$ cat src/rtl/dmem_bus_if.sv
// Data-memory bus seen by dmem_bus_ctrl: one request channel and one response channel,
// both using a valid/ready handshake.
interface dmem_bus_if;
    logic        bus_req_valid;
    logic        bus_req_ready;
    logic [31:0] bus_addr;
    logic        bus_we;
    logic [31:0] bus_wdata;
    logic [3:0]  bus_wstrb;
    logic        bus_resp_valid;
    logic [31:0] bus_rdata;
    logic        bus_resp_err;

    modport master (
        output bus_req_valid, bus_addr, bus_we, bus_wdata, bus_wstrb,
        input  bus_req_ready, bus_resp_valid, bus_rdata, bus_resp_err
    );

    modport slave (
        input  bus_req_valid, bus_addr, bus_we, bus_wdata, bus_wstrb,
        output bus_req_ready, bus_resp_valid, bus_rdata, bus_resp_err
    );
endinterface

$ cat src/rtl/dmem_bus_ctrl.sv
// MEM-stage data bus controller: runs one load/store at a time on the data bus,
// stalls the pipeline while busy, and reports bus errors and timeouts.
module dmem_bus_ctrl #(
    parameter int TIMEOUT = 256,
    parameter int TO_W    = 8
) (
    input  logic        clk,
    input  logic        rst_n,
    input  logic        cpu_req,
    input  logic        cpu_cmd,
    input  logic [31:0] cpu_addr,
    input  logic [31:0] cpu_wdata,
    input  logic [3:0]  cpu_wmask,
    output logic        cpu_stall,
    output logic [31:0] cpu_rdata,
    output logic        cpu_done,
    output logic        cpu_fault,
    dmem_bus_if.master  dbus
);

    typedef enum logic [1:0] {IDLE, ISSUE, WAIT, DONE} state_t;

    typedef struct packed {
        logic        we;
        logic [31:0] addr;
        logic [31:0] wdata;
        logic [3:0]  wstrb;
    } req_t;

    state_t          state, state_nxt;
    req_t            req_q;
    logic [TO_W-1:0] to_cnt;
    logic            fault_q;
    logic            bypass;
    logic            complete;
    logic            timed_out;
    logic            busy;

    // A store with no enabled lanes has nothing to write: it completes without touching the bus.
    assign bypass = cpu_cmd & (cpu_wmask == 4'b0000);
    assign busy   = (state == ISSUE) | (state == WAIT);

    always_comb begin
        complete = 1'b0;
        case (state)
            ISSUE:   complete = dbus.bus_req_ready & dbus.bus_resp_valid;
            WAIT:    complete = dbus.bus_resp_valid;
            default: complete = 1'b0;
        endcase
    end

    // A response landing in the last allowed cycle still counts as completion.
    assign timed_out = busy & (to_cnt == TO_W'(TIMEOUT - 1)) & ~complete;

    always_ff @(posedge clk or negedge rst_n) begin
        if (!rst_n) state <= IDLE;
        else        state <= state_nxt;
    end

    always_comb begin
        state_nxt = state;
        case (state)
            IDLE: begin
                if (cpu_req) state_nxt = bypass ? DONE : ISSUE;
            end
            ISSUE: begin
                if (complete || timed_out)  state_nxt = DONE;
                else if (dbus.bus_req_ready) state_nxt = WAIT;
            end
            WAIT: begin
                if (complete || timed_out) state_nxt = DONE;
            end
            DONE:    state_nxt = IDLE;
            default: state_nxt = IDLE;
        endcase
    end

    always_ff @(posedge clk or negedge rst_n) begin
        if (!rst_n) begin
            req_q     <= '0;
            to_cnt    <= '0;
            fault_q   <= 1'b0;
            cpu_rdata <= '0;
        end else begin
            case (state)
                IDLE: begin
                    if (cpu_req) begin
                        req_q.we    <= cpu_cmd;
                        req_q.addr  <= cpu_addr & 32'hFFFF_FFFC;
                        req_q.wdata <= cpu_wdata;
                        req_q.wstrb <= cpu_wmask;
                        to_cnt      <= '0;
                        fault_q     <= 1'b0;
                    end
                end
                ISSUE, WAIT: begin
                    to_cnt <= to_cnt + 1'b1;
                    if (complete) begin
                        fault_q <= dbus.bus_resp_err;
                        if (!req_q.we)
                            cpu_rdata <= dbus.bus_resp_err ? 32'h0 : dbus.bus_rdata;
                    end else if (timed_out) begin
                        fault_q <= 1'b1;
                        if (!req_q.we) cpu_rdata <= 32'h0;
                    end
                end
                default: ;
            endcase
        end
    end

    assign cpu_done  = (state == DONE);
    assign cpu_fault = (state == DONE) & fault_q;
    assign cpu_stall = (cpu_req & (state == IDLE) & ~bypass) | busy;

    // Request fields come straight from the capture registers, so they hold until accept.
    assign dbus.bus_req_valid = (state == ISSUE);
    assign dbus.bus_addr      = req_q.addr;
    assign dbus.bus_we        = req_q.we;
    assign dbus.bus_wdata     = req_q.wdata;
    assign dbus.bus_wstrb     = req_q.wstrb;

endmodule

$ cat src/flat_wrapper.sv
// flat-port wrapper written by rule: the top's interface ports become plain ports
module dmem_bus_ctrl_flat 
#(
    parameter int TIMEOUT = 256,
    parameter int TO_W    = 8
)
  (clk, rst_n, cpu_req, cpu_cmd, cpu_addr, cpu_wdata, cpu_wmask, cpu_stall, cpu_rdata, cpu_done, cpu_fault, dbus_bus_req_valid, dbus_bus_addr, dbus_bus_we, dbus_bus_wdata, dbus_bus_wstrb, dbus_bus_req_ready, dbus_bus_resp_valid, dbus_bus_rdata, dbus_bus_resp_err);
  dmem_bus_if dbus_i ();
  input  logic clk;
  input  logic rst_n;
  input  logic cpu_req;
  input  logic cpu_cmd;
  input  logic [31:0] cpu_addr;
  input  logic [31:0] cpu_wdata;
  input  logic [3:0] cpu_wmask;
  output logic cpu_stall;
  output logic [31:0] cpu_rdata;
  output logic cpu_done;
  output logic cpu_fault;
  output wire logic [$bits(dbus_i.bus_req_valid)-1:0] dbus_bus_req_valid;
  output wire logic [$bits(dbus_i.bus_addr)-1:0] dbus_bus_addr;
  output wire logic [$bits(dbus_i.bus_we)-1:0] dbus_bus_we;
  output wire logic [$bits(dbus_i.bus_wdata)-1:0] dbus_bus_wdata;
  output wire logic [$bits(dbus_i.bus_wstrb)-1:0] dbus_bus_wstrb;
  input wire logic [$bits(dbus_i.bus_req_ready)-1:0] dbus_bus_req_ready;
  input wire logic [$bits(dbus_i.bus_resp_valid)-1:0] dbus_bus_resp_valid;
  input wire logic [$bits(dbus_i.bus_rdata)-1:0] dbus_bus_rdata;
  input wire logic [$bits(dbus_i.bus_resp_err)-1:0] dbus_bus_resp_err;
  assign dbus_bus_req_valid = dbus_i.bus_req_valid;
  assign dbus_bus_addr = dbus_i.bus_addr;
  assign dbus_bus_we = dbus_i.bus_we;
  assign dbus_bus_wdata = dbus_i.bus_wdata;
  assign dbus_bus_wstrb = dbus_i.bus_wstrb;
  assign dbus_i.bus_req_ready = dbus_bus_req_ready;
  assign dbus_i.bus_resp_valid = dbus_bus_resp_valid;
  assign dbus_i.bus_rdata = dbus_bus_rdata;
  assign dbus_i.bus_resp_err = dbus_bus_resp_err;
  dmem_bus_ctrl #(.TIMEOUT(TIMEOUT), .TO_W(TO_W)) u_core (.clk(clk), .rst_n(rst_n), .cpu_req(cpu_req), .cpu_cmd(cpu_cmd), .cpu_addr(cpu_addr), .cpu_wdata(cpu_wdata), .cpu_wmask(cpu_wmask), .cpu_stall(cpu_stall), .cpu_rdata(cpu_rdata), .cpu_done(cpu_done), .cpu_fault(cpu_fault), .dbus(dbus_i));
endmodule
$ cat config.mk
export PLATFORM = asap7
export DESIGN_NAME = dmem_bus_ctrl_flat
export DESIGN_NICKNAME = d
export VERILOG_FILES = /design/src/rtl/dmem_bus_if.sv /design/src/rtl/dmem_bus_ctrl.sv /design/src/flat_wrapper.sv
export SDC_FILE = /design/constraint.sdc
export NUM_CORES = 1
export LEC_CHECK = 0
export BUFFER_PORTS_ARGS = -buffer_cell BUFx2_ASAP7_75t_R
export CORE_MARGIN = 3
export CORE_UTILIZATION = 53
export CORNER = TC
export CTS_BUF_LIST = BUFx16f_ASAP7_75t_R
export DETAILED_ROUTE_END_ITERATION = 10
export PLACE_DENSITY = 0.84
export SETUP_SLACK_MARGIN = 5.0
export SYNTH_ARGS = -nofsm -noshare
export SYNTH_HDL_FRONTEND = slang
export SYNTH_SLANG_ARGS = --single-unit
$ cat constraint.sdc
# times in ps, capacitances in fF
create_clock -name clk -period 700 [get_ports clk]
set_input_delay 70 -clock clk [delete_from_list [all_inputs] [get_ports clk]]
set_output_delay 70 -clock clk [all_outputs]
set_load 1 [all_outputs]
# ---- Yosys cells after proc, flatten, opt, wreduce, memory -nomap -nowiden
# Cells that the tools add are included.
dict set report word_totals {
  regBits 110
  in_bits 107
  output_inout_bits 105
  word_cells 58
}
dict set report op_classes {
  addsub 1
  eq_ne 8
  n_mux 18
  bitwise 12
  n_reduce_logical 11
}
# cell count
set op_table {}
lappend op_table {{two-way mux 32 bit} 5}
lappend op_table {{case mux 8 bit (2 select lines)} 1}
lappend op_table {{two-way mux 2 bit} 5}
lappend op_table {{AND reduction 3 bit} 3}
lappend op_table {{adder 8 x 1 -> 8 bit (second input constant)} 1}
lappend op_table {{equality test 8 bit (second input constant)} 1}
lappend op_table {{two-way mux 8 bit} 1}
lappend op_table {{case mux 2 bit (4 select lines)} 1}
lappend op_table {{bitwise AND 1 bit} 7}
lappend op_table {{inequality test 3 x 1 -> 1 bit (second input constant)} 2}
lappend op_table {{equality test 2 bit (second input constant)} 2}
lappend op_table {{zero test 4 bit} 1}
lappend op_table {{inequality test 2 bit (second input constant)} 2}
lappend op_table {{case mux 1 bit (2 select lines)} 2}
lappend op_table {{AND reduction 2 bit} 2}
lappend op_table {{nonzero test 2 bit} 2}
lappend op_table {{two-way mux 1 bit} 3}
lappend op_table {{NOT 1 bit} 3}
lappend op_table {{equality test 2 x 1 -> 1 bit (second input constant)} 1}
lappend op_table {{zero test 2 bit} 1}
lappend op_table {{OR 1 bit} 2}
lappend op_table {{OR reduction 2 bit} 1}
lappend op_table {{logical OR 1 bit} 1}

# ---- Depth between registers and ports, before layout
dict set report depth {
  depth_word 7
  ltp_mapped 6
  depth_no_buf 4
}

# ---- Least setup slack after synthesis
# OpenSTA, ideal clock, no wires.
dict set report synth_timing {
  path_type {reg2reg}
  start {reg u_core.to_cnt[0]}
  end {reg u_core.cpu_rdata[0]}
  setup_time_ps 8.7
  t_arrival_ps 283.1
  t_required_ps 691.3
  setup_slack_ps 408.2
  path_stages_with_launch 6
  n_path_buf 1
  synth_period_minus_slack_ps 291.8
  cell_sequence {DFFASRHQNx1 -> OR4x2 -> OR5x1 -> AO31x2 -> BUFx6f -> AO32x1}
}
dict set report synth_via {
  elab_chain_len 5
}
# element line_no
set synth_lines {}
lappend synth_lines {{from (decl)} dmem_bus_ctrl.sv:32} ;# logic [TO_W-1:0] to_cnt;
lappend synth_lines {{from (signal assigned)} dmem_bus_ctrl.sv:97} ;# to_cnt <= to_cnt + 1'b1;
lappend synth_lines {{equality test 8 bit} dmem_bus_ctrl.sv:53} ;# assign timed_out = busy & (to_cnt == TO_W'(TIMEOUT - 1)) & ~complete;
lappend synth_lines {{bitwise AND 1 bit (2 in series)} dmem_bus_ctrl.sv:53}
lappend synth_lines {{nonzero test 2 bit (no line)} --}
lappend synth_lines {{AND reduction 3 bit (no line)} --}
lappend synth_lines {{to (signal assigned)} dmem_bus_ctrl.sv:101} ;# cpu_rdata <= dbus.bus_resp_err ? 32'h0 : dbus.bus_rdata;
lappend synth_lines {{to (decl)} dmem_bus_ctrl.sv:15} ;# output logic [31:0] cpu_rdata,
# No other way between the ends.
# A chain may end at the register's enable or synchronous reset.

# ---- Worst setup path after layout
dict set report layout_timing {
  start {reg u_core.state[1]}
  end {reg u_core.req_q (netlist bit u_core.dbus.bus_wdata[1])}
}
dict set report layout_via {
  elab_chain_len 2
}
# element line_no
set layout_lines {}
lappend layout_lines {{from (decl)} dmem_bus_ctrl.sv:30} ;# state_t state, state_nxt;
lappend layout_lines {{from (signal assigned)} dmem_bus_ctrl.sv:57} ;# else state <= state_nxt;
lappend layout_lines {{zero test 2 bit} dmem_bus_ctrl.sv:85} ;# case (state)
lappend layout_lines {{AND reduction 2 bit (no line)} --}
lappend layout_lines {{to (decl)} dmem_bus_ctrl.sv:31} ;# req_t req_q;
# No other way between the ends.

==> results.md <==
| Stage | Result | Reported |
|---|---|---|
| sta | Setup Total Neg Slack | 0 ps |
| synth | Post-Synthesis Cell Area | 70.3 µm² |
| global routing | First-pass GRT wire length | 2.88 mm |
| worst setup path | Largest fanout on the critical path | 72 |
| synth | Total of flip-flops plus latches after synthesis | 110 |
| clock tree | Buffers inserted during post-CTS setup optimization | 0 |
| power and ir drop | Clk pwr share | 0.165 |
| sta | Final clock skew | 4.41 ps |
| drt | First-pass iteration count of the detailed router | 3 |
| worst setup path | Critical path startpoint | u_core.state[1]$_DFFE_PN0P_ |
| sta | Fmax | 2660 MHz |
| sta | Fraction of the cycle the final worst path needs | 0.537 |
| sta | Slew headroom | 0.261 |
| cells and area | Most frequent standard cell in the layout excluding fill and tap cells | BUFx2 |
| cells and area | Share of cells above drive strength 1 | 0.305 |
| synth | Cells after Synth | 474 |
| floorplan | Die area | 307 µm² |
| power and ir drop | Fraction of power spent switching nets | 0.354 |
| cells and area | Diodes inserted | 0 |
| power and ir drop | Highest ir drop seen on vdd | 0.00347 V |
| power and ir drop | Share of power burned in combinational logic | 0.440 |
| cells and area | Nets@finish | 884 |
| outcome | Result of the run | finished clean |
| synth | Synth warnings | 1 |
| worst setup path | Startpoint of the most critical register-to-register path | u_core.state[1]$_DFFE_PN0P_ |
| global routing | Overall routing resource usage | 0.0760 |
| clock tree | Clock latency on the worst-skew pair | 49 ps |
| global routing | Maximum number of pins on one net before global-route repair | 73 |
| clock tree | Number of instances resized during post-cts repair | 0 |
| global routing | Remaining Overflow, GRT | 0 |
| drt | Antenna-violating nets left | 0 |
| drt | Via count normalized by instance count | 6.34 |
| floorplan | Horiz. Die Dim | 17.5 µm |
| placement | Final GP Congestion | 0.550 |
| worst setup path | Required @ worst endpoint | 741 ps |
| clock tree | # hold bufs at CTS | 0 |
| sta | Final Hold Viols | 0 |
| sta | Crit path time final | 376 ps |
| drt | Via count | 5461 |
| floorplan | Initial Utilization | 0.555 |
| worst setup path | Setup crit end | u_core.dbus.bus_wdata[1]$_DFFE_PN0P_ |
| drt | Violation count after the first detailed-route iteration | 179 |
| clock tree | H-tree lvl count | 3 |
| sta | Worst hold slack | 38.5 ps |
| worst setup path | Worst reg2reg path depth | 4 |
| synth | Portion of the post-synthesis area used by sequential elements | 0.593 |
| floorplan | Vertical die dimension | 17.5 µm |
| sta | Setup repair after global routing missed its margin | no |
| clock tree | CTS Root Buffer Type | BUFx16f |
| cells and area | Final core utilization | 0.740 |
| run | Max cap viols | 0 |
| drt | Average routed wire per standard cell | 2.31 µm |
| clock tree | TritonCTS clock tree | built |
| floorplan | Number of cell rows | 41 |
| clock tree | Clock slew at the register clock pins of the worst setup and hold paths | 12 ps |
| synth | Mean instance size in the synthesized netlist | 0.148 µm² |
| power and ir drop | Switching pwr | 332 µW |
| power and ir drop | Total Power | 938 µW |
| drt | Total Wirelength | 2.00 mm |
| power and ir drop | Internal cell power | 606 µW |
| worst setup path | Classification of the worst setup path | reg2reg |
| power and ir drop | Sequential power share | 0.395 |
| floorplan | CORE AREA | 127 µm² |
| clock tree | Number of clock sinks seen by CTS | 110 |
| worst setup path | Arrival time of data at the critical path endpoint | 417 ps |
| sta | Final Max Tran Viols | 0 |
| power and ir drop | Total leakage power | 0.0578 µW |
| floorplan | # IOs | 212 |
| sta | Actual transition at the worst max-transition pin | 236 ps |
| cells and area | Final standard cell area without fillers | 93.7 µm² |
| global routing | Number of global-route vias before repair | 5070 |
| clock tree | Max Root-Sink Buffers | 2 |
| hold path | Type of the tightest min-delay check | in2async |
| cells and area | Number of fillers in the final layout | 649 |
| power and ir drop | Total power density per cell area | 10000 nW/µm² |
| cells and area | Most frequent cells in the layout | BUFx2 (206), INVx1 (112), DFFASRHQNx1 (110), TIEHIx1 (110), AO21x1 (76) |
| clock tree | Num CTS Buffers | 9 |
| worst setup path | Worst-case register-to-register setup slack | 324 ps |
| worst setup path | Category of the worst setup path capture point | flop |
| cells and area | Layout-stage area growth over the synthesis result | 33.3% |
| placement | Standard cell area after detailed placement | 90.6 µm² |
| worst setup path | CP Launch Type | flop |
| sta | Total of endpoints with negative setup slack in the final report | 0 |
| placement | Hpwl dp | 1.64 mm |
| drt | Count of unresolved DRC violations after routing | 0 |
| placement | Quantity of I/O buffers inserted on ports | 207 |
| synth | Unique masters post-synth | 25 |
| worst setup path | Critical register-to-register path endpoint | u_core.dbus.bus_wdata[1]$_DFFE_PN0P_ |
## power by group through the flow
stage / sequential [µW] / clock [µW] / combinational (µW)
after floorplan: 361 / 0 / 282
after global placement: 371 / 0 / 408
after detailed placement: 374 / 0 / 417
after CTS: 371 / 156 / 418
after global routing: 377 / 161 / 438
final: 371 / 155 / 412
## cells in the mapped netlist
cell,instances,area share
AND2x2,6,0.0075
AND3x1,3,0.0037
AO21x1,76,0.095
AO31x2,1,0.0033
AO32x1,32,0.053
AOI211x1,1,0.0025
AOI22x1,2,0.0041
BUFx2,23,0.024
BUFx3,2,0.0025
BUFx6f,3,0.0062
DFFASRHQNx1,110,0.59
INVx1,110,0.068
NAND2x1,5,0.0062
NOR2x1,72,0.090
OA21x2,5,0.0073
OAI21x1,5,0.0083
OR2x2,2,0.0025
OR3x1,5,0.0062
OR4x1,4,0.0058
OR4x2,1,0.0017
OR5x1,2,0.0033
TIEHIx1,1,0.00062
TIELOx1,1,0.00062
XNOR2x1,1,0.0025
XOR2x2,1,0.0023
## final cells by class
type / count / area [µm²] / share of cell area
Inverter: 110 / 4.81 / 0.0513
Tap cell: 82 / 2.39 / 0.0255
Tie cell: 112 / 4.90 / 0.0523
Clock buffer: 9 / 2.89 / 0.0308
Sequential cell: 110 / 41.7 / 0.445
Multi-Input combinational cell: 224 / 21.4 / 0.228
Timing Repair Buffer: 210 / 15.4 / 0.164
Clock inverter: 5 / 0.262 / 0.00280
## stage by stage
| step | std cells | worst slack (ps) |
|---|---|---|
| after CTS | 862 | 338 |
| after global routing | 862 | 312 |
| final | 862 | 324 |
| after floorplan | 584 | 408 |
| after global placement | 848 | 354 |
| after detailed placement | 848 | 341 |
## sequential cells by signal, summed over array words and instances (netlist names)
register,count
u_core.cpu_rdata,32
u_core.to_cnt,8
u_core.dbus.bus_wstrb,4
u_core.fault_q,1
u_core.dbus.bus_wdata,32
u_core.dbus.bus_we,1
u_core.dbus.bus_addr,30
u_core.state,2
## per-layer routing
| layer | global-route usage | wire [µm] | part of all wire | vias up |
|---|---|---|---|---|
| M1 | - | - | - | 1989 |
| M6 | 0 | 0 | 0 | 6 |
| M2 | 0.136 | 567 | 0.28 | 2838 |
| M4 | 0.0477 | 315 | 0.16 | 163 |
| M3 | 0.134 | 838 | 0.42 | 457 |
| M7 | 0 | 0 | 0 | - |
| M5 | 0.0633 | 273 | 0.14 | 8 |
## kinds of logic (layout without fill, tap and decap cells)
family          count (synthesis)  in the layout  synth area share
other cells                     2            112           0.00124
simple gates                  100            100             0.127
buf+inv                       138            334             0.101
xor+xnor                        2              2           0.00477
compound gates                122            122             0.173
flops                         110            110             0.593
## worst max-delay path, cell delays in order (launching register included)
cell and delay (ps):
DFFASRHQNx1 90, AND3x1 77, BUFx3 103, NOR2x1 33
AO21x1 28
## worst min path at each step
stage,from,to,depth (start not counted)
2_1_floorplan,rst_n,u_core.cpu_rdata[0]$_DFFE_PN0P_,0
3_3_place_gp,u_core.cpu_rdata[12]$_DFFE_PN0P_,u_core.cpu_rdata[12]$_DFFE_PN0P_,2
3_5_place_dp,u_core.cpu_rdata[16]$_DFFE_PN0P_,u_core.cpu_rdata[16]$_DFFE_PN0P_,2
4_1_cts,cpu_wdata[7],u_core.dbus.bus_wdata[7]$_DFFE_PN0P_,2
5_1_grt,cpu_wdata[11],u_core.dbus.bus_wdata[11]$_DFFE_PN0P_,2
6_report,rst_n,u_core.cpu_rdata[13]$_DFFE_PN0P_,1
Power figures use the tool's default switching activity.
